[src/rtl/write_back_pkg.sv]
// write_back_pkg: shared pipeline types, flag bit positions and write-back state encoding
package write_back_pkg;
    typedef logic [4:0]  regind_t;
    typedef logic [31:0] regval_t;
    localparam int FLAG_CARRY    = 3;
    localparam int FLAG_NEGATIVE = 2;
    localparam int FLAG_OVERFLOW = 1;
    localparam int FLAG_ZERO     = 0;
    typedef enum logic [1:0] {IDLE, UPPER, STORE} wb_state_t;
endpackage

[src/rtl/write_back.sv]
// write_back: final pipeline stage committing register, flag and store effects
module write_back
    import write_back_pkg::*;
#(
    parameter int REG_BITS  = 5,
    parameter int DATA_BITS = 32
) (
    input  logic                 clock,
    input  logic                 reset,
    input  logic                 in_valid,
    output logic                 in_hold,
    input  logic [31:0]          in_pc,
    input  logic [REG_BITS-1:0]  in_destination_register,
    input  logic                 in_is_writing_memory,
    input  logic [3:0]           in_flags,
    input  logic [DATA_BITS-1:0] in_destination_value,
    input  logic                 in_has_upper_value,
    input  logic [DATA_BITS-1:0] in_upper_value,
    input  logic [DATA_BITS-1:0] in_adjustment_value,
    input  logic                 in_has_flushed,
    output logic [REG_BITS-1:0]  rd_index,
    input  logic [DATA_BITS-1:0] rd_value,
    output logic                 rf_we,
    output logic [REG_BITS-1:0]  rf_index,
    output logic [DATA_BITS-1:0] rf_value,
    output logic                 flags_we,
    output logic [3:0]           flags_value,
    output logic                 mem_write,
    output logic [DATA_BITS-1:0] mem_address,
    output logic [DATA_BITS-1:0] mem_data,
    input  logic                 mem_wait,
    output logic                 retire_valid,
    output logic [31:0]          retire_pc
);
    wb_state_t             state;
    logic [DATA_BITS-1:0]  upper_q;
    logic [REG_BITS-1:0]   next_index;
    logic                  take;
    assign take       = in_valid && state == IDLE && !in_has_flushed;
    assign in_hold    = !reset && in_valid && (state != IDLE ||
                        (!in_has_flushed && (in_has_upper_value || in_is_writing_memory)));
    assign rd_index   = in_destination_register;
    // rf_index still holds the lower word's index while in UPPER
    assign next_index = rf_index + 1'b1;
    always_ff @(posedge clock or posedge reset) begin
        if (reset) begin
            state        <= IDLE;
            upper_q      <= '0;
            rf_we        <= 1'b0;
            rf_index     <= '0;
            rf_value     <= '0;
            flags_we     <= 1'b0;
            flags_value  <= '0;
            mem_write    <= 1'b0;
            mem_address  <= '0;
            mem_data     <= '0;
            retire_valid <= 1'b0;
            retire_pc    <= '0;
        end else begin
            rf_we        <= 1'b0;
            flags_we     <= 1'b0;
            retire_valid <= 1'b0;
            if (state == UPPER) begin
                rf_we        <= next_index != '0;
                rf_index     <= next_index;
                rf_value     <= upper_q;
                retire_valid <= 1'b1;
                state        <= IDLE;
            end else if (state == STORE) begin
                if (!mem_wait) begin
                    mem_write    <= 1'b0;
                    retire_valid <= 1'b1;
                    state        <= IDLE;
                end
            end else if (take) begin
                flags_we    <= 1'b1;
                flags_value <= in_flags;
                retire_pc   <= in_pc;
                if (in_is_writing_memory) begin
                    mem_write   <= 1'b1;
                    mem_address <= rd_value + in_adjustment_value;
                    mem_data    <= in_destination_value;
                    state       <= STORE;
                end else begin
                    rf_we        <= in_destination_register != '0;
                    rf_index     <= in_destination_register;
                    rf_value     <= in_destination_value;
                    upper_q      <= in_upper_value;
                    retire_valid <= !in_has_upper_value;
                    state        <= in_has_upper_value ? UPPER : IDLE;
                end
            end
        end
    end
endmodule
[config.mk]
export PLATFORM = asap7
export DESIGN_NAME = write_back
export DESIGN_NICKNAME = d
export VERILOG_FILES = /design/src/rtl/write_back_pkg.sv /design/src/rtl/write_back.sv
export SDC_FILE = /design/constraint.sdc
export NUM_CORES = 1
export LEC_CHECK = 0
export BUFFER_PORTS_ARGS = -buffer_cell BUFx2_ASAP7_75t_R
export CORE_MARGIN = 2.5
export CORE_UTILIZATION = 49
export CORNER = WC
export CTS_CLUSTER_DIAMETER = 5
export DETAILED_ROUTE_END_ITERATION = 8
export MAX_ROUTING_LAYER = M5
export PLACE_DENSITY = 0.82
export SYNTH_ARGS = -nofsm -noshare
export SYNTH_HDL_FRONTEND = slang
export SYNTH_SLANG_ARGS = --single-unit
[constraint.sdc]
# times in ps, capacitances in fF
create_clock -name clock -period 1518 [get_ports clock]
set_input_delay 303.6 -clock clock [delete_from_list [all_inputs] [get_ports clock]]
set_output_delay 303.6 -clock clock [all_outputs]
set_load 2 [all_outputs]
==> results.toml, run 1 <==
[run_status]
status = "finished clean"

[grt]
grt_pass1_wl_um = 5955
grt_pass1_vias = 10480
grt_usage_pct = 12.08
gr-total-overflow = 0
grt_max_degree = 71

[power]
total_power_uw = 381.2
power_density_mw_per_mm2 = 2049
ir_drop_mv = 1.307
leakage_nw = 1719

[min_path]
hp-class = "flop to flop"

[clock_tree]
cts_tree = "built"
insertion_delay_ps = 128
clk_path_buf_depth = 2
cts_root_buffer = "BUFx4"
cts_resized = 0
cts_hold_buf = 0
cts_max_level = 4
cts_sinks = 175
clkSlewWorstSetupHoldPaths_ps = 26
post_cts.repair.setup_buffers = 0
cts_made_buffers = 17

[timing]
holdWs_ps = 98.49
rsz0062_at_grt = "no"
fin_crit_ps = 839.6
fmax_mhz = 1191
fin_crit_sh_pct = 55.31
relSlewSlack_pct = 28.66
worst_slew_pin_slew_ps = 228.3
tns_ps = 0
layout_setup_ws_ps = 678.4
maxSlewViolCount = 0
setup_viol = 0
finalHoldViolations = 0
final.setup_skew_ps = 8.783

[cells_and_area]
nNetsFinal = 1705
diodes = 0
drive_gt1_share_pct = 45.61
fin_area_um2 = 186.0
finalNonFillerCells = 1665
syn_to_final_growth_pct = 24.59
fin_util_pct = 62.89

[yosys]
synth_largest_area_cell = "DFFASRHQNx1"
synth_area_um2 = 149.3
postSynth.asyncResetShare_pct = 100.0
avgSynthCellArea_um2 = 0.1404
synth_top_cell_area_share_pct = 44.44
ys_seq_area_share_pct = 44.44
synth.cells.most_frequent = "INVx1, DFFASRHQNx1, OA21x2"
synthCells = 1063
ys_warn_count = 1
ys_top_cells_by_area = "DFFASRHQNx1, OA21x2, AO21x1"
post-synth-top-count-cell = "INVx1"
synth_ff_type = "DFFASRHQNx1"
yosysUniqueCellTypes = 39
synth_seq_cells = 175

[worst_setup_path]
crit_type = "primary input to primary output"
crit_required_ps = 1214
cpMostUsedCell = "BUFx2"
crit_arrival_ps = 536
max_stage_delay_ps = 99
ff2ff_setup_slack_ps = 755
crit_slowest_cell = "OA211x2"
crit_fanout = 63
cp_cell_sequence = "BUFx2 -> INVx6 -> OA211x2 -> BUFx2"
startpoint_type = "primary input"
end_kind = "primary output"

[place]
hpwl_um = 3248
dp_slack_ps = 606.5
portBuffers = 322
place.gp.congestion = 0.6203
placed_cells = 1635
postPlaceCellArea_um2 = 180.4

[die]
die_area_um2 = 504.2
row_count = 63
die_h_um = 22.45
core_area_um2 = 295.8
initial_utilization_pct = 50.47
die_w_um = 22.45
ioPinCount = 323

[detailed_routing]
num_vias = 11450
vias_per_cell = 6.875
wl_m2_um = 1314
routedWlPerCell_um = 2.416
drt_first_pass_iters = 4
first_iter_violations = 251
post-route-drc-count = 0
m4_wirelength_um = 525
top_layer = "M5"
drt_wl_total_um = 4022
m3_length_um = 1902
ant_nets = 0

[flow_run]
drv_cap = 0
[layout by cell type (no fill, tap or decap), drive strengths merged]
cell type	Yosys	layout
NOR2	35	35
MAJ	24	24
AOI22	2	2
FA	1	1
NAND2	43	43
CKINVDC	0	4
INV	186	194
OA21	127	127
OR2	46	46
AOI211	5	5
AND3	21	21
AND4	18	18
AOI221	3	3
AO31	3	3
DFFASRHQN	175	175
OA211	14	14
OR3	7	7
AO221	43	43
OA31	3	3
AOI21	9	9
AO32	3	3
AO21	98	98
XOR2	47	47
TIEHI	1	175
AND2	61	61
XNOR2	6	6
AO211	7	7
OA22	1	1
OAI21	2	2
AO22	2	2
BUF	59	349
OR5	1	1
NAND3	6	6
OR4	4	4
[state kept, by name (all words and copies together) (netlist names)]
signal        flops
mem_data         32
rf_index          5
mem_write         1
rf_value         32
rf_we             1
mem_address      32
flags_we          1
retire_valid      1
upper_q          32
flags_value       4
state             2
retire_pc        32
[worst max-delay path: cells and delay by family]
family                 cells  cell delay [ps]
buffers and inverters      3              104
AO/OA/AOI/OAI              1               99
[routing by layer]
layer | global-route usage (%) | vias to the layer above
M1 | - | 4264
M2 | 18.14 | 6205
M3 | 18.61 | 767
M4 | 4.760 | 211
M5 | 3.959 | 0
M6 | - | 0
M7 | - | -
[cell families (layout without fill, tap and decap cells)]
family          after synthesis  after routing  share of synthesized area [%]
compound gates              322            322                          24.29
flops                       175            175                          44.44
xor+xnor                     53             53                          5.713
buf+inv                     245            547                          8.536
simple gates                242            242                          14.75
fa+ha+maj                    25             25                          2.246
other cells                   1            175                        0.02930
[final timing paths]
kind,start,endpoint,depth (start not counted)
worst max register to register,state[1],mem_address[19],9
worst min register to register,mem_address[26],mem_address[26],1
worst max-delay path,reset,in_hold,4
max in group asynchronous,reset,upper_q[1],4
worst min-delay path,mem_address[26],mem_address[26],1
min in group asynchronous,reset,retire_pc[10],2
[final cells by class]
cell class | instances | area [µm²]
tap | 126 | 3.674
inverter | 186 | 8.252
clock inverter | 12 | 2.070
sequential | 175 | 66.34
multi-input combinational | 642 | 70.16
fill | 1600 | 109.8
tie | 175 | 7.655
clock buffer | 18 | 3.572
timing repair buffer | 331 | 24.28
[report_power, final]
group          internal, mW  leakage [nW]  switching (mW)  total [mW]
Sequential            0.137           464          0.0124       0.150
Combinational        0.0732          1160          0.0716       0.146
Clock                0.0425          94.6          0.0428      0.0854
Total                 0.253          1720           0.127       0.381
No activity file was read; power rests on OpenSTA's default activity.
==> run 2: changes to the inputs <==
==> constraint.sdc (replaced) <==
# times in ps, capacitances in fF
create_clock -name clock -period 720 [get_ports clock]
set_input_delay 144 -clock clock [delete_from_list [all_inputs] [get_ports clock]]
set_output_delay 144 -clock clock [all_outputs]
set_load 2 [all_outputs]
==> results.toml, run 2 (synthesis gave the netlist of run 1 again) <==
[run_status]
status = "finished clean"

[cells_and_area]
diodes = 0
final_common_cell = "BUFx2"
finalNonFillerCells = 1667
syn_to_final_growth_pct = 24.57
most-common-layout-cells = "BUFx2, INVx1, DFFASRHQNx1, TIEHIx1, OA21x2"
fin_util_pct = 62.88
fin_area_um2 = 186.0
nNetsFinal = 1705
drive_gt1_share_pct = 45.68

[detailed_routing]
routedWlPerCell_um = 2.381
vias_per_cell = 6.863
post-route-drc-count = 0
m4_wirelength_um = 521
drt_first_pass_iters = 4
first_iter_violations = 243
num_vias = 11440
wl_m2_um = 1317
m3_length_um = 1854
drt_wl_total_um = 3969
ant_nets = 0

[worst_setup_path]
startpoint_type = "flop"
end_kind = "flop"
crit_arrival_ps = 666
crit_fanout = 37
crit_type = "flop to flop"
critPathLaunch = "state[1]"
crit_required_ps = 814
rr_startpoint = "state[1]"

[die]
row_count = 63
core_area_um2 = 295.8
ioPinCount = 323
initial_utilization_pct = 50.47
die_h_um = 22.45
die_w_um = 22.45
die_area_um2 = 504.2

[clock_tree]
cts_made_buffers = 17
insertion_delay_ps = 127
cts_max_level = 4
cts_hold_buf = 0
clk_path_buf_depth = 2
cts_resized = 0
cts_root_buffer = "BUFx4"
cts_sinks = 175
cts_tree = "built"
clkSlewWorstSetupHoldPaths_ps = 24
post_cts.repair.setup_buffers = 0

[power]
ir_drop_mv = 2.514
power_density_mw_per_mm2 = 4361
leakage_nw = 1733

[place]
place.gp.congestion = 0.6059
placed_cells = 1635
postPlaceCellArea_um2 = 180.5
hpwl_um = 3206
portBuffers = 322

[timing]
tns_ps = 0
relSlewSlack_pct = 25.99
finalHoldViolations = 0
worst_slew_pin_slew_ps = 236.8
rsz0062_at_grt = "no"
fmax_mhz = 1747
fin_crit_sh_pct = 79.49
final.setup_skew_ps = 8.111
maxSlewViolCount = 0
fin_crit_ps = 572.3
setup_viol = 0

[grt]
grt_usage_pct = 12.10
grt_max_degree = 98
gr-total-overflow = 0
grt_pass1_vias = 10580
grt_pass1_wl_um = 5959

[min_path]
hp-class = "primary input to async pin"

[flow_run]
drv_cap = 0
==> run 2: cell types whose count changed in the layout (fill, tap and decap cells not counted), sizes merged <==
cell / change
INV: -1
CKINVDC: -3
BUF: +6
==> run 2: worst paths after layout <==
path	to	slack, ps	cells past startpoint
worst max-delay path	mem_address[31]	148	7
worst min register to register	mem_address[26]	99	1
worst min-delay path	mem_data[25]	38	2
max in group asynchronous	rf_value[27]	474	3
worst max register to register	mem_address[31]	148	7
min in group clock	upper_q[16]	49	2
==> run 2: cell type report <==
cell class	instances	area, µm²
multi-input cells	642	70.16
fillers	1524	109.8
repair buffers	331	24.36
clock inverters	8	1.050
inverters	186	8.281
well taps	126	3.674
tie cells	175	7.655
clock buffers	24	4.447
flip-flops and latches	175	66.34
==> run 2: routing by layer <==
layer | part of all wire [%] | vias up | global-route usage (%)
M7 | 0 | - | -
M3 | 47 | 835 | 18.35
M2 | 33 | 6127 | 18.79
M6 | 0 | 0 | -
M4 | 13 | 211 | 4.477
M5 | 6.9 | 0 | 3.944
M1 | - | 4268 | -
==> run 2: through the flow <==
stage               power (mW)  worst slack [ps]  hold slack, ps
global route            0.8409             125.2           32.85
floorplan               0.5320             27.61           90.69
detailed placement      0.6280             120.6           99.33
finish                  0.8110             147.7           38.37
CTS                     0.8168             141.5           40.53
global placement        0.6239             126.5           96.97
==> run 2: power by group <==
part | internal [mW] | switching [mW]
registers | 0.289 | 0.0253
logic | 0.154 | 0.151
clock network | 0.104 | 0.0855
total | 0.548 | 0.262
==> run 2: critical path, stage by stage, from the launching register on <==
cell and delay, ps:
DFFASRHQNx1 122, NAND2x1 45, OR3x1 58, INVx4 20, NAND2x1 89, BUFx3 117, OR3x1 46, OA211x2 37
==> run 3: changes to the inputs <==
--- a/config.mk
+++ b/config.mk
@@ -7,12 +7,12 @@
 export LEC_CHECK = 0
 export BUFFER_PORTS_ARGS = -buffer_cell BUFx2_ASAP7_75t_R
 export CORE_MARGIN = 2.5
-export CORE_UTILIZATION = 49
+export CORE_UTILIZATION = 54
 export CORNER = WC
 export CTS_CLUSTER_DIAMETER = 5
 export DETAILED_ROUTE_END_ITERATION = 8
 export MAX_ROUTING_LAYER = M5
-export PLACE_DENSITY = 0.82
+export PLACE_DENSITY = 0.85
 export SYNTH_ARGS = -nofsm -noshare
 export SYNTH_HDL_FRONTEND = slang
 export SYNTH_SLANG_ARGS = --single-unit
==> constraint.sdc (replaced) <==
# times in ps, capacitances in fF
create_clock -name clock -period 595 [get_ports clock]
set_input_delay 119 -clock clock [delete_from_list [all_inputs] [get_ports clock]]
set_output_delay 119 -clock clock [all_outputs]
set_load 2 [all_outputs]
==> results.toml, run 3 (synthesis gave the netlist of run 1 again) <==
[worst_setup_path]
startpoint_type = "flop"
crit_type = "flop to flop"
rr_startpoint = "state[1]"
reg2reg_depth = 7
critPathLaunch = "state[1]"
end_kind = "flop"
crit_arrival_ps = 616
ff2ff_setup_slack_ps = 74
crit_required_ps = 690
crit_fanout = 37
crit_path_end = "rf_value[3]"
r2r_end = "rf_value[3]"

[clock_tree]
cts_tree = "built"
cts_root_buffer = "BUFx4"
insertion_delay_ps = 126
cts_max_level = 4
cts_hold_buf = 0
clk_path_buf_depth = 2
clkSlewWorstSetupHoldPaths_ps = 27
cts_made_buffers = 17
cts_resized = 0
post_cts.repair.setup_buffers = 0
cts_sinks = 175

[min_path]
hp-class = "primary input to async pin"

[cells_and_area]
most-common-layout-cells = "BUFx2, INVx1, DFFASRHQNx1, TIEHIx1, OA21x2"
drive_gt1_share_pct = 45.90
nNetsFinal = 1711
fin_util_pct = 69.76
diodes = 0
syn_to_final_growth_pct = 25.49
final_common_cell = "BUFx2"

[timing]
setup_viol = 0
layout_setup_ws_ps = 73.86
fin_crit_sh_pct = 87.59
worst_slew_pin_slew_ps = 277.2
tns_ps = 0
final.setup_skew_ps = 8.373
maxSlewViolCount = 0
relSlewSlack_pct = 13.39
rsz0062_at_grt = "no"
finalHoldViolations = 0
fmax_mhz = 1919
fin_crit_ps = 521.1

[detailed_routing]
vias_per_cell = 6.941
routedWlPerCell_um = 2.392
post-route-drc-count = 0
num_vias = 11570
ant_nets = 0
first_iter_violations = 296
drt_first_pass_iters = 4
drt_wl_total_um = 3988

[run_status]
status = "finished clean"

[grt]
grt_max_degree = 81
grt_usage_pct = 12.96
gr-total-overflow = 0
grt_pass1_wl_um = 5859
grt_pass1_vias = 10590

[flow_run]
drv_cap = 0

[place]
dp_slack_ps = 24.70
portBuffers = 322
hpwl_um = 3241
place.gp.congestion = 0.6103

[die]
die_w_um = 21.63
ioPinCount = 323
die_area_um2 = 467.7
initial_utilization_pct = 55.59
row_count = 60
core_area_um2 = 268.6
die_h_um = 21.63

[power]
leakage_nw = 1748
ir_drop_mv = 3.622
power_density_mw_per_mm2 = 5248
[run 3: worst min-delay path by stage]
stage | from | to | slack [ps]
after floorplan | mem_address[26] | mem_address[26] | 91
after global placement | mem_address[26] | mem_address[26] | 96
after detailed placement | mem_address[26] | mem_address[26] | 99
after CTS | in_upper_value[3] | upper_q[3] | 19
after global routing | in_upper_value[3] | upper_q[3] | 14
final | reset | retire_pc[1] | 21
[run 3: where the power goes]
part,switching (mW),internal (mW),total [mW],leakage (nW)
registers,0.0310,0.349,0.381,464
clock network,0.118,0.113,0.231,104
logic,0.183,0.187,0.371,1180
[run 3: critical path, cell delays in order (launching register included)]
cell and delay (ps):
DFFASRHQNx1 121, NAND2x1 40, OR3x1 72, OR2x2 63
BUFx5 76, NOR2x1 35, AO221x1 51, INVx1 15
[run 3: area by class of cell]
class | count | area [µm²]
tap | 120 | 3.499
inverter | 186 | 8.281
multi-input combinational | 642 | 70.16
timing repair buffer | 337 | 25.03
fill | 1353 | 81.23
clock inverter | 13 | 2.756
tie | 175 | 7.655
clock buffer | 19 | 3.616
sequential | 175 | 66.34
[run 3: layer usage]
metal / wire length, µm / track usage, % / vias to the layer above
M5: 288 / 4.232 / 0
M2: 1233 / 20.03 / 6200
M3: 1893 / 20.18 / 880
M1: - / - / 4278
M6: 0 / - / 0
M7: 0 / - / -
M4: 573 / 4.301 / 212
[run 3: per-stage QoR]
stage | cells | cell area, µm² | total power [mW] | hold WS, ps
6_report | 1667 | 187.3 | 0.9832 | 20.61
5_1_grt | 1667 | 187.3 | 1.015 | 14.02
4_1_cts | 1667 | 187.3 | 0.9885 | 19.07
3_5_place_dp | 1635 | 181.0 | 0.7597 | 99.42
3_3_place_gp | 1635 | 181.0 | 0.7541 | 96.47
2_1_floorplan | 1237 | 156.9 | 0.6432 | 90.69
